==> src/rtl/temporizador_param.sv <==
// temporizador_param: multi-channel programmable tick generator with a
// half-second square wave, a once-per-second heartbeat and a debounced,
// stretched soft-reset request derived from a raw push-button.
//
// Ports:
//   clock_in   system clock, all logic on its rising edge
//   reset_n    asynchronous active-low reset
//   reset_btn  raw active-high push-button (asynchronous)
//   enable     1 = channel and half-second counters run, 0 = hold
//   div_we     one-cycle divisor write strobe
//   div_sel    channel addressed by div_we (out-of-range ignored)
//   div_data   divisor value written into the channel shadow register
//   ch_tick    per-channel one-cycle tick strobe
//   ch_sq      per-channel square wave, toggles on every tick
//   medio_sg   toggles every half second
//   latido     heartbeat, high LATIDO_CYC cycles once per second
//   rst_out    debounced, stretched soft-reset request
module temporizador_param #(
  parameter int unsigned           CLK_HZ       = 12000000,
  parameter int unsigned           N_CH         = 4,
  parameter int unsigned           DIV_W        = 24,
  parameter logic [N_CH*DIV_W-1:0] DIV_INIT     = {N_CH{DIV_W'(750)}},
  parameter int unsigned           LATIDO_CYC   = CLK_HZ / 10,
  parameter int unsigned           DEBOUNCE_CYC = 1200,
  parameter int unsigned           RST_HOLD_CYC = 1200,
  localparam int unsigned          SEL_W        = (N_CH > 1) ? $clog2(N_CH) : 1
) (
  input  logic             clock_in,
  input  logic             reset_n,
  input  logic             reset_btn,
  input  logic             enable,
  input  logic             div_we,
  input  logic [SEL_W-1:0] div_sel,
  input  logic [DIV_W-1:0] div_data,
  output logic [N_CH-1:0]  ch_tick,
  output logic [N_CH-1:0]  ch_sq,
  output logic             medio_sg,
  output logic             latido,
  output logic             rst_out
);

  localparam int unsigned HALF      = (CLK_HZ / 2 > 0) ? CLK_HZ / 2 : 1;
  localparam int unsigned HALF_W    = (HALF > 1) ? $clog2(HALF) : 1;
  localparam int unsigned BTN_MAX0  = (DEBOUNCE_CYC > RST_HOLD_CYC) ? DEBOUNCE_CYC : RST_HOLD_CYC;
  localparam int unsigned BTN_MAX   = (BTN_MAX0 > 0) ? BTN_MAX0 : 1;
  localparam int unsigned BCNT_W    = $clog2(BTN_MAX + 1);
  localparam int unsigned DB_LAST   = (DEBOUNCE_CYC > 0) ? DEBOUNCE_CYC - 1 : 0;
  localparam int unsigned HOLD_LAST = (RST_HOLD_CYC > 0) ? RST_HOLD_CYC - 1 : 0;

  localparam logic [1:0] S_IDLE    = 2'd0;
  localparam logic [1:0] S_PRESSED = 2'd1;
  localparam logic [1:0] S_HOLD    = 2'd2;

  // Two-flop synchronizer for the raw button
  logic [1:0] r_sync;
  logic       w_btn_s;

  always_ff @(posedge clock_in or negedge reset_n) begin
    if (!reset_n) r_sync <= 2'b00;
    else          r_sync <= {r_sync[0], reset_btn};
  end

  assign w_btn_s = r_sync[1];

  // Button FSM: state register
  logic [1:0]        r_state, w_state_nx;
  logic [BCNT_W-1:0] r_bcnt, w_bcnt_nx;
  logic              r_rst_out;

  always_ff @(posedge clock_in or negedge reset_n) begin
    if (!reset_n) begin
      r_state   <= S_IDLE;
      r_bcnt    <= '0;
      r_rst_out <= 1'b0;
    end else begin
      r_state   <= w_state_nx;
      r_bcnt    <= w_bcnt_nx;
      r_rst_out <= (w_state_nx != S_IDLE);
    end
  end

  // Button FSM: the counter measures the current run of stable input
  // (or the hold time in HOLD) and restarts on every transition.
  always_comb begin
    w_state_nx = r_state;
    w_bcnt_nx  = r_bcnt + BCNT_W'(1);
    case (r_state)
      S_IDLE: begin
        if (!w_btn_s) begin
          w_bcnt_nx = '0;
        end else if (r_bcnt >= BCNT_W'(DB_LAST)) begin
          w_state_nx = S_PRESSED;
          w_bcnt_nx  = '0;
        end
      end
      S_PRESSED: begin
        if (w_btn_s) begin
          w_bcnt_nx = '0;
        end else if (r_bcnt >= BCNT_W'(DB_LAST)) begin
          w_state_nx = S_HOLD;
          w_bcnt_nx  = '0;
        end
      end
      S_HOLD: begin
        if (w_btn_s) begin
          w_state_nx = S_PRESSED;
          w_bcnt_nx  = '0;
        end else if (r_bcnt >= BCNT_W'(HOLD_LAST)) begin
          w_state_nx = S_IDLE;
          w_bcnt_nx  = '0;
        end
      end
      default: begin
        w_state_nx = S_IDLE;
        w_bcnt_nx  = '0;
      end
    endcase
  end

  assign rst_out = r_rst_out;

  // Tick channels
  genvar g;
  for (g = 0; g < N_CH; g = g + 1) begin : g_ch
    localparam logic [DIV_W-1:0] INIT_D = DIV_INIT[g*DIV_W +: DIV_W];
    localparam logic [DIV_W-1:0] INIT_C = (INIT_D == '0) ? '0 : INIT_D - DIV_W'(1);

    logic [DIV_W-1:0] r_div, r_shd, r_cnt;
    logic             r_pend, r_tick, r_sq;
    logic             w_wr, w_tc, w_consume;
    logic [DIV_W-1:0] w_reload;

    assign w_wr      = div_we && (div_sel == SEL_W'(g));
    assign w_tc      = !r_rst_out && enable && (r_div != '0) && (r_cnt == '0);
    assign w_reload  = r_pend ? r_shd : r_div;
    // A pending shadow is consumed at terminal count, or at once when disabled
    assign w_consume = !r_rst_out && r_pend && ((r_div == '0) || w_tc);

    always_ff @(posedge clock_in or negedge reset_n) begin
      if (!reset_n) begin
        r_div  <= INIT_D;
        r_shd  <= INIT_D;
        r_pend <= 1'b0;
        r_cnt  <= INIT_C;
        r_tick <= 1'b0;
        r_sq   <= 1'b0;
      end else begin
        if (r_rst_out) begin
          r_cnt  <= INIT_C;
          r_tick <= 1'b0;
          r_sq   <= 1'b0;
        end else if (r_div == '0) begin
          r_cnt  <= '0;
          r_tick <= 1'b0;
          if (r_pend) r_div <= r_shd;
        end else if (enable) begin
          r_tick <= (r_cnt == '0);
          if (r_cnt == '0) begin
            r_sq  <= ~r_sq;
            r_div <= w_reload;
            r_cnt <= (w_reload == '0) ? '0 : w_reload - DIV_W'(1);
          end else begin
            r_cnt <= r_cnt - DIV_W'(1);
          end
        end else begin
          r_tick <= 1'b0;
        end

        // A new write always wins over consumption, so a write landing on a
        // terminal count waits for the following one.
        if (w_wr) begin
          r_shd  <= div_data;
          r_pend <= 1'b1;
        end else if (w_consume) begin
          r_pend <= 1'b0;
        end
      end
    end

    assign ch_tick[g] = r_tick;
    assign ch_sq[g]   = r_sq;
  end

  // Half-second counter, square wave and heartbeat
  logic [HALF_W-1:0] r_half;
  logic              r_medio, r_latido;

  always_ff @(posedge clock_in or negedge reset_n) begin
    if (!reset_n) begin
      r_half   <= '0;
      r_medio  <= 1'b0;
      r_latido <= 1'b0;
    end else if (r_rst_out) begin
      r_half   <= '0;
      r_medio  <= 1'b0;
      r_latido <= 1'b0;
    end else begin
      r_latido <= r_medio && (32'(r_half) < LATIDO_CYC);
      if (enable) begin
        if (r_half == HALF_W'(HALF - 1)) begin
          r_half  <= '0;
          r_medio <= ~r_medio;
        end else begin
          r_half <= r_half + HALF_W'(1);
        end
      end
    end
  end

  assign medio_sg = r_medio;
  assign latido   = r_latido;

endmodule

==> config.mk <==
export PLATFORM = asap7
export DESIGN_NAME = temporizador_param
export DESIGN_NICKNAME = d
export VERILOG_FILES = /design/src/rtl/temporizador_param.sv
export SDC_FILE = /design/constraint.sdc
export NUM_CORES = 1
export LEC_CHECK = 0
export ABC_AREA = 1
export BUFFER_PORTS_ARGS = -buffer_cell BUFx4_ASAP7_75t_R
export CORE_ASPECT_RATIO = 1.2
export CORE_MARGIN = 1
export CORE_UTILIZATION = 45
export CORNER = BC
export CTS_CLUSTER_DIAMETER = 15
export CTS_CLUSTER_SIZE = 14
export DETAILED_ROUTE_END_ITERATION = 12
export GPL_TIMING_DRIVEN = 0
export RECOVER_POWER = 100
export SYNTH_ARGS = -nofsm -noshare
export SYNTH_HDL_FRONTEND = slang
export SYNTH_SLANG_ARGS = --single-unit
==> constraint.sdc <==
# times in ps, capacitances in fF
create_clock -name clock_in -period 780 [get_ports clock_in]
set_input_delay 156 -clock clock_in [delete_from_list [all_inputs] [get_ports clock_in]]
set_output_delay 156 -clock clock_in [all_outputs]
set_load 0.5 [all_outputs]
After elaboration in Yosys (flattened, before gate mapping):

Cells that the tools add are included.

* bits in registers: 341
* bits of input ports: 31
* logic and storage cells: 227
* output and inout bits: 11

* reductions and logical operators: 78
* add/sub/neg operators: 10
* equal/unequal tests: 10
* order comparisons: 2
* multiplexer cells: 90
* bitwise logic cells: 6

Operators with widths (number)
* $mux 24: 36
* $logic_not 24->1: 12
* $sub 24x1->24 const B: 8
* $reduce_bool 24->1: 4
* $mux 23: 3
* $mux 1: 40
* $reduce_bool 2->1: 19
* $mux 11: 3
* $reduce_and 3->1: 8
* $add 23x1->23 const B: 1
* $eq 23x23->1 const B: 1
* $lt 23x21->1 const B: 1
* $logic_and 1x1->1: 22
* $pmux 11 s2: 1
* $mux 2: 6
* $reduce_bool 3->1: 4
* $add 11x1->11 const B: 1
* $ge 11x11->1 const B: 1
* $ne 2x2->1 const B: 4
* $eq 2x2->1 const B: 3
* $not 1->1: 6
* $pmux 2 s3: 1
* $eq 2x1->1 const B: 2
* $logic_not 2->1: 2
* 4 further kinds: 7

Longest topological paths before layout:

Gate-level depths: netlist (run 1).

* depth after elaboration: 8
* depth in mapped cells: 14
* depth with buffers taken out: 12

Least setup slack after synthesis (run 1):

Ideal clock, no wire load.

* path type: input port to flip-flop
* start: input enable
* end: register g_ch[3].r_cnt[7]
* stages: 7
* slack: 446.8 ps
* arrival time: 326.5 ps
* cell sequence: BUFx2 -> NOR2x1 -> INVx1 -> NOR2x1 -> BUFx2 -> AOI21x1 -> OAI21x1

* cells in the longest elaborated chain, start to end: 1

RTL lines
* start: declaration: RTL line 31 `input logic enable,`
* $reduce_bool 3->1 (no source line)
* end signal: assignment: RTL line 161 `r_cnt <= (w_reload == '0) ? '0 : w_reload - DIV_W'(1);`
* end signal: assignment: RTL line 163 `r_cnt <= r_cnt - DIV_W'(1);`
* end: declaration: RTL line 128 `logic [DIV_W-1:0] r_div, r_shd, r_cnt;`

No other way between the ends.
A chain may end at the register's enable or synchronous reset.

==> impl_metrics.ini, run 1 <==
[setup_path]
r2r_end = g_ch[3].r_div[7]
r2r_cells = 11
cp.required_ps = 832
worst-path-buf-inv = 4
crit_cells = 4
start_kind = input pin
slowest_stage = BUFx2
crit_top_cell = BUFx2
end_kind = asynchronous set/reset pin
critical_path.top_delay_family = buffers and inverters
r2r_slack_ps = 368
cp_cell_sequence = BUFx4 > BUFx2 > BUFx2 > BUFx16f
cpPeakStageDelay_ps = 156
critical_path.max_fanout = 109
worstSetupPathType = in -> async
worst_r2r_startpoint = g_ch[3].r_cnt[0]
worst_ep_arrival_time_ps = 600

[die]
core_um2 = 810
boundaryPins = 42
die_w_um = 28.2
die-area_um2 = 940
fp-row-count = 115
die_y_um = 33.4
start_util = 0.456

[synth]
yosysUniqueCellTypes = 38
synth.cell_area_um2 = 370
ys_warn_count = 1
yosysSeqAreaShare = 0.350
synth_area_per_cell_um2 = 0.126
syn_inst = 2929
synth-seq-cells = 341

[flow_run]
maxCapViolCount = 2

[timing]
setup-tns-final_ps = 0
setup_viol = 0
min_period_ps = 548
drv_slew = 203
clock_skew_ps = 13.9
hold_viol = 0
worst_pin_slew_ps = 422
fmax_mhz = 1830
rsz0062_at_grt = no
finalCritPeriodShare = 0.702
fin_ws_ps = 232
slew_headroom = -0.320

[layout]
fin_cells = 3631
fillers = 4513
final_area_um2 = 405
nNetsFinal = 3374
diodes = 0
layout-drive-gt1-share = 0.141
syn2layout_area_growth_pct = 9.60

[global_routing]
grt.overflow.total = 0
grt_pass1_vias = 23700
grt_pass1_wl_um = 13400
grt_max_degree = 110
track_usage = 0.112

[clocking]
cts_setup_buffers = 0
cts_buffers = 28
cts_resized = 0
htreeDepth = 1
numClockSinks = 341
clk_latency_ps = 82
path_clk_slew_ps = 10
clockBufferDepth = 3
cts_tree = done
cts_root_buffer = BUFx8
hold_buffers = 0

[power_and_ir_drop]
ir_drop_uv = 2690
power_density_nw_per_um2 = 8230
p_leak_nw = 216

[min_path]
whs_path_depth = 1
worstHoldEndpoint = r_sync[1]
min_path_type = reg -> reg
worstHoldStart = r_sync[0]

[placed_design]
dp.cells = 3601
place.gp.congestion = 0.586
dp_hpwl_um = 6850
placed_area_um2 = 399
port_buffers = 40
place_ws_ps = 370

[route]
wl_m3_um = 4810
antenna_left = 0
wirelength_um = 8800
wl_per_cell_um = 2.42
drc = 0
vias = 26100
avgViaCountPerCell = 7.18
wl_m2_um = 3290
detail_route.iter0.violations = 439
wl_m4_um = 595
dr.pass1.iters = 4

[run_status]
violations = capacitance limit, slew limit
status = finished with violations
cell usage after synthesis (all sizes together):
library cell | n | area share
OR3 | 7 | 0.0017
AOI211 | 1 | 0.00047
BUF | 120 | 0.027
OAI21 | 349 | 0.11
AND4 | 59 | 0.016
NOR3 | 37 | 0.016
XOR2 | 72 | 0.031
AOI21 | 181 | 0.057
XNOR2 | 15 | 0.0065
AO22 | 1 | 0.00036
AO21 | 113 | 0.027
NAND3 | 38 | 0.017
OR4 | 29 | 0.0080
OR2 | 22 | 0.0052
AND3 | 59 | 0.014
OR5 | 7 | 0.0022
AND2 | 68 | 0.016
NAND2 | 630 | 0.15
AND5 | 1 | 0.00032
AOI22 | 5 | 0.0020
INV | 419 | 0.050
TIEHI | 1 | 0.00012
OA211 | 2 | 0.00063
OAI22 | 6 | 0.0024
NOR2 | 266 | 0.064
DFFASRHQN | 341 | 0.35
OA21 | 80 | 0.022
cell type report:
type | instances | area, µm² | share of cell area
timing repair buffer | 44 | 4.87 | 0.0120
sequential | 341 | 129 | 0.319
clock buffer | 29 | 8.86 | 0.0219
clock inverter | 1 | 0.350 | 0.000864
tap | 288 | 8.40 | 0.0207
tie | 341 | 14.9 | 0.0368
buffer | 120 | 9.16 | 0.0226
inverter | 419 | 18.4 | 0.0455
multi-input combinational | 2048 | 211 | 0.520
layout by cell type, fill, tap and decap left out, types with 36 or more instances in the layout:
master and count:
AOI21x1 181, INVx1 416, NOR2x1 264, AND4x1 59
AND2x2 68, AO21x1 113, OA21x2 80, TIEHIx1 341
DFFASRHQNx1 341, NAND2x1 619, BUFx2 108, NAND3x1 38
OAI21x1 349, AND3x1 59, NOR3x1 36, BUFx4 40
XOR2x2 72
logic make-up after synthesis:
family	share of synthesized area
xor gates and xnor gates	0.0378
and+or+nand+nor	0.313
AOI/OAI and AO/OA	0.222
DFF	0.350
buffers and inverters	0.0776
other	0.000118
routing by layer:
layer,GRT usage,part of all wire
M7,0,0
M6,0,0
M5,0.0119,0.012
M4,0.0166,0.068
M3,0.255,0.55
M2,0.255,0.37
per-stage QoR:
step                      power [mW]   util  hold slack (ps)
final                           3.33  0.500             27.0
after global routing            3.46  0.500             29.1
after CTS                       3.35  0.503             26.6
after detailed placement        2.77  0.492             31.7
after global placement          2.75  0.490             31.4
after floorplan                 2.56      -             30.8
power breakdown:
| group | switching (mW) | internal (mW) |
|---|---|---|
| logic | 1.03 | 0.693 |
| clock network | 0.255 | 0.327 |
| registers | 0.209 | 0.825 |
state kept, by name, indices dropped and copies added (netlist names):
name and cells:
g_ch.r_cnt 96, g_ch.r_div 96, g_ch.r_shd 96, r_half 23, r_bcnt 11, g_ch.r_pend 4
g_ch.r_sq 4, g_ch.r_tick 4, r_state 2, r_sync 2, latido 1, medio_sg 1
rst_out 1
worst max-delay path by stage:
stage	start	to	slack (ps)
2_1_floorplan	enable	g_ch[3].r_cnt[7]	447
3_3_place_gp	reset_n	g_ch[0].r_cnt[0]	203
3_5_place_dp	enable	g_ch[3].r_cnt[21]	370
4_1_cts	rst_out	rst_out	329
5_1_grt	reset_n	g_ch[0].r_cnt[2]	195
6_report	reset_n	g_ch[0].r_cnt[2]	232
Note: power is estimated with default switching activity, not from simulation.
==> run 2: changes to the inputs <==
clock period = 540 ps   (was 780 ps; I/O delays follow)
==> run 2 against run 1 <==
  * The flow still finishes with violations (capacitance limit, slew limit)
  * Non-clock buffer count is the same
  * Register-to-register slack lost 240 ps
  * Utilization is essentially flat
  * Clock-buffer cell count is the same
  * Critical path depth is the same
  * Routed wire length is the same
  * Final cell count is the same
  * Final area is essentially flat
==> impl_metrics.ini, run 2 (synthesized netlist as in run 1, its figures left out) <==
[die]
core_um2 = 810
boundaryPins = 42
fp-row-count = 115
die-area_um2 = 940
die_w_um = 28.2
start_util = 0.456
die_y_um = 33.4

[clocking]
htreeDepth = 1
path_clk_slew_ps = 10
cts_root_buffer = BUFx8
cts_resized = 0
cts_tree = done
clk_latency_ps = 82
cts_setup_buffers = 0
numClockSinks = 341
cts_buffers = 28
clockBufferDepth = 3
hold_buffers = 0

[placed_design]
dp_hpwl_um = 6850
place.gp.congestion = 0.586
place_ws_ps = 178
port_buffers = 40
dp.cells = 3601

[timing]
fmax_mhz = 2410
clock_skew_ps = 14.0
rsz0062_at_grt = no
drv_slew = 110
worst_pin_slew_ps = 429
finalCritPeriodShare = 0.767
setup_viol = 0
setup-tns-final_ps = 0
fin_ws_ps = 126
slew_headroom = -0.342
min_period_ps = 414
hold_viol = 0

[power_and_ir_drop]
ir_drop_uv = 3890
power_density_nw_per_um2 = 11900
p_leak_nw = 216

[setup_path]
end_kind = output pin
start_kind = flop
cp.required_ps = 432
worst_ep_arrival_time_ps = 306
critical_path.max_fanout = 10
worstSetupPathType = reg -> out

[global_routing]
grt.overflow.total = 0
grt_pass1_vias = 23700
grt_max_degree = 110
grt_pass1_wl_um = 13400
track_usage = 0.112

[route]
wl_per_cell_um = 2.42
vias = 26100
wl_m3_um = 4810
dr.pass1.iters = 4
detail_route.iter0.violations = 470
antenna_left = 0
drc = 0
wirelength_um = 8800
avgViaCountPerCell = 7.19
wl_m2_um = 3300
wl_m4_um = 584

[layout]
syn2layout_area_growth_pct = 9.70
layout-drive-gt1-share = 0.141
nNetsFinal = 3374
layout_commonest_cell = NAND2x1
fillers = 4513
most-common-layout-cells = NAND2x1, INVx1, OAI21x1
multi_input_area_um2 = 211
diodes = 0
post-route-util = 0.501
regArea_um2 = 129
fin_cells = 3631
reg_top3 = g_ch.r_cnt x96, g_ch.r_div x96, g_ch.r_shd x96

[min_path]
min_path_type = reg -> reg

[flow_run]
maxCapViolCount = 1

[run_status]
violations = capacitance limit, slew limit
status = finished with violations
-- run 2: cell count changes in the layout (fill, tap and decap cells not counted) --
| cell | change |
|---|---|
| BUFx2 | -1 |
| BUFx24 | +1 |
| INVx1 | -1 |
| INVx2 | +1 |
-- run 2: cell type report --
class / count / area share
multi-input combinational: 2048 / 0.520
timing repair buffer: 44 / 0.0129
clock inverter: 1 / 0.000863
sequential: 341 / 0.319
buffer: 120 / 0.0226
clock buffer: 29 / 0.0219
tie: 341 / 0.0368
tap: 288 / 0.0207
inverter: 419 / 0.0455
-- run 2: worst paths after layout --
kind / start / endpoint / slack (ps) / cells after the start
worst max-delay path: rst_out / rst_out / 126 / 4
worst min-delay path: r_sync[0] / r_sync[1] / 27 / 1
worst max register to register: g_ch[3].r_cnt[0] / g_ch[3].r_div[7] / 127 / 11
worst min register to register: r_sync[0] / r_sync[1] / 27 / 1
max in group asynchronous: reset_n / g_ch[0].r_cnt[2] / 147 / 4
min in group asynchronous: reset_n / g_ch[2].r_cnt[20] / 115 / 2
-- run 2: metal layers --
metal	GRT usage	vias to the layer above	part of all wire
M3	0.255	1112	0.55
M4	0.0166	88	0.066
M6	0	0	0
M1	-	9825	-
M2	0.255	15100	0.38
M7	0	-	0
M5	0.0119	0	0.012
-- run 2: metrics by stage --
| stage | area [µm²] | power (mW) | hold slack, ps |
|---|---|---|---|
| CTS | 408 | 4.84 | 26.6 |
| detailed placement | 399 | 4.00 | 31.7 |
| finish | 405 | 4.82 | 27.2 |
| global route | 405 | 4.99 | 29.1 |
| global placement | 397 | 3.98 | 31.4 |
| floorplan | 384 | 3.69 | 30.8 |
-- run 2: worst max-delay path: stages, from the launching register on --
cell	delay [ps]
DFFASRHQNx1	58
INVx1	58
BUFx2	40
BUFx2	37
BUFx4	29
-- run 2: report_power, final --
group	switching, mW	total (mW)	leakage, nW	internal (mW)
registers	0.302	1.49	38.0	1.19
clock network	0.369	0.841	9.05	0.472
logic	1.48	2.48	169	1.00
total	2.15	4.82	216	2.66
==> run 3: changes to the inputs <==
ABC_AREA = 0   (was 1)
clock period = 350 ps   (was 540 ps; I/O delays follow)
==> run 3 against run 2 <==
  * The flow now finishes without violations
  * First-iteration DRC count grew 29%
  * Global-route usage grew 0.31 points
  * Utilization grew 0.27 points
==> impl_metrics.ini, run 3 <==
[synth]
syn_inst = 2213
ys_warn_count = 1
yosysUniqueCellTypes = 46
yosysSeqAreaShare = 0.415
synth-seq-cells = 341
ys_async_sr_fraction = 1.00
synth.largest_area_cell = DFFASRHQNx1
synth-xor-area-share = 0.0594
synth_area_per_cell_um2 = 0.141
synth_simple_gate_area_share = 0.261
synth_comb_area_leader = simple AND/OR/NAND/NOR gates
synth_top_area_frac = 0.415
synthAdderAreaFrac = 0
synth_flop_cell = DFFASRHQNx1
yosys-top-cells-area = DFFASRHQNx1, AO21x1, AND2x2
synth.cell_area_um2 = 311
synth_compound_area_frac = 0.219
synth_most_common_cell = AO21x1
synth_commonest_cells = AO21x1, DFFASRHQNx1, AND2x2

[setup_path]
critical_path.top_delay_family = buffers and inverters
r2r_end = g_ch[3].r_cnt[20]
cpPeakStageDelay_ps = 60
critical_path.max_fanout = 10
worstSetupPathType = reg -> reg
worst-path-buf-inv = 4
r2r_cells = 9
r2r_slack_ps = 20
worst_r2r_startpoint = g_ch[3].r_pend
start_kind = flop
crit_top_cell = BUFx2
cp.required_ps = 419
worst_ep_arrival_time_ps = 399
slowest_stage = DFFASRHQNx1
end_kind = flop
cp_cell_sequence = INVx1 > BUFx2 > AO21x1 > AND4x1 > BUFx2 > AND4x1 > AOI211x1 > BUFx2 > AO21x1

[route]
antenna_left = 0
wl_m4_um = 715
wl_m3_um = 4170
wirelength_um = 7810
wl_m2_um = 2830
vias = 22900
detail_route.iter0.violations = 605
drc = 0
avgViaCountPerCell = 8.07
dr.pass1.iters = 5
wl_per_cell_um = 2.75

[die]
core_um2 = 686
start_util = 0.453
boundaryPins = 42
die_w_um = 26.0
die_y_um = 30.8
die-area_um2 = 801
fp-row-count = 106

[min_path]
min_path_type = in -> reg
worstHoldEndpoint = g_ch[3].r_shd[5]
worstHoldStart = div_data[5]
whs_path_depth = 2

[layout]
most-common-layout-cells = AO21x1, DFFASRHQNx1, TIEHIx1
layout-drive-gt1-share = 0.251
nNetsFinal = 2660
fillers = 3648
reg_top3 = g_ch.r_cnt x96, g_ch.r_div x96, g_ch.r_shd x96
final_area_um2 = 345
syn2layout_area_growth_pct = 11.0
diodes = 0
layout_commonest_cell = AO21x1

[clocking]
path_clk_slew_ps = 11
clk_latency_ps = 78
numClockSinks = 341
cts_root_buffer = BUFx8
clockBufferDepth = 3
cts_tree = done
htreeDepth = 1
cts_buffers = 28

[global_routing]
track_usage = 0.115
grt.overflow.total = 0
grt_pass1_wl_um = 11700
grt_pass1_vias = 20300
grt_max_degree = 103

[timing]
finalCritPeriodShare = 0.943
min_period_ps = 330
worst_pin_slew_ps = 305
fmax_mhz = 3030
drv_slew = 0
hold_viol = 0
clock_skew_ps = 9.63
setup_viol = 0
setup-tns-final_ps = 0
slew_headroom = 0.0457
rsz0062_at_grt = no

[power_and_ir_drop]
power_density_nw_per_um2 = 17200
p_switching_mw = 2.18
intPower_mw = 3.75
ir_drop_uv = 4710
comb_power_share = 0.396
pwr-share-seq = 0.390
swShare = 0.367
clockPowerShare = 0.215
p_leak_nw = 188

[run_status]
status = complete, no violations

[flow_run]
maxCapViolCount = 0

[placed_design]
placed_area_um2 = 337
place.gp.congestion = 0.577
port_buffers = 40
dp_hpwl_um = 5800
run 3: changes by cell type after synthesis, moves of 49 or more:
cell	delta
OAI21x1	-309
NOR2x1	-95
INVx1	-303
AND3x1	+111
AOI21x1	-74
XNOR2x2	+75
NAND2x1	-540
AO21x1	+240
XOR2x2	-49
AND2x2	+160
run 3: timing repair:
item,4_1_cts,5_1_grt
setup buffers,0,0
endpoints found under the hold margin,12,0
setup endpoints to repair,1,0
hold buffers,3,0
gates resized for setup,1,0
run 3: logic make-up (layout without fill, tap and decap cells):
logic type	count (synthesis)	after routing
and+or+nand+nor	870	870
AOI/OAI and AO/OA	658	658
DFF	341	341
buffers and inverters	228	304
xor gates and xnor gates	115	115
other	1	341
run 3: worst max-delay path by stage:
stage / cells past startpoint / to / slack [ps] / start
final: 9 / g_ch[3].r_cnt[20] / 20 / g_ch[3].r_pend
after detailed placement: 8 / g_ch[2].r_cnt[14] / 41 / enable
after floorplan: 9 / g_ch[0].r_cnt[21] / 88 / g_ch[0].r_pend
after global routing: 9 / g_ch[3].r_cnt[20] / 14 / g_ch[3].r_pend
after CTS: 4 / rst_out / 19 / rst_out
after global placement: 1 / g_ch[3].r_cnt[9] / -126 / reset_n
run 3: power groups by stage:
stage                     Combinational (mW)  Clock (mW)  Sequential, mW
final                                   2.35        1.27            2.31
after global routing                    2.44        1.33            2.34
after CTS                               2.35        1.29            2.30
after detailed placement                2.34           0            2.33
after global placement                  2.32           0            2.34
after floorplan                         2.06           0            2.24
run 3: per-stage QoR:
stage / std cells / worst slack (ps) / total power, mW / hold slack [ps] / utilization
detailed placement: 2808 / 41.5 / 4.67 / 33.0 / 0.492
CTS: 2841 / 18.6 / 5.94 / 2.05 / 0.506
floorplan: 2553 / 87.5 / 4.30 / 30.8 / -
global route: 2841 / 13.8 / 6.11 / 10.1 / 0.503
global placement: 2805 / -126 / 4.66 / 34.0 / 0.490
finish: 2841 / 20.1 / 5.93 / 14.7 / 0.503
run 3: metal layers:
metal,vias to the layer above,share of wire,track usage
M7,-,0,0
M6,2,0.00038,0
M5,4,0.012,0.0127
M4,79,0.092,0.0172
M3,1330,0.53,0.253
M2,13200,0.36,0.272
M1,8290,-,-
run 3: final cells by class:
cell class                 instances  area, µm²  share of cell area
multi-input combinational       1643        167               0.483
sequential                       341        129               0.374
tie                              341       14.9              0.0432
buffer                           119       8.86              0.0257
clock buffer                      28       8.54              0.0247
tap                              212       6.18              0.0179
timing repair buffer              46       5.35              0.0155
inverter                         109       4.81              0.0139
clock inverter                     2      0.729             0.00211
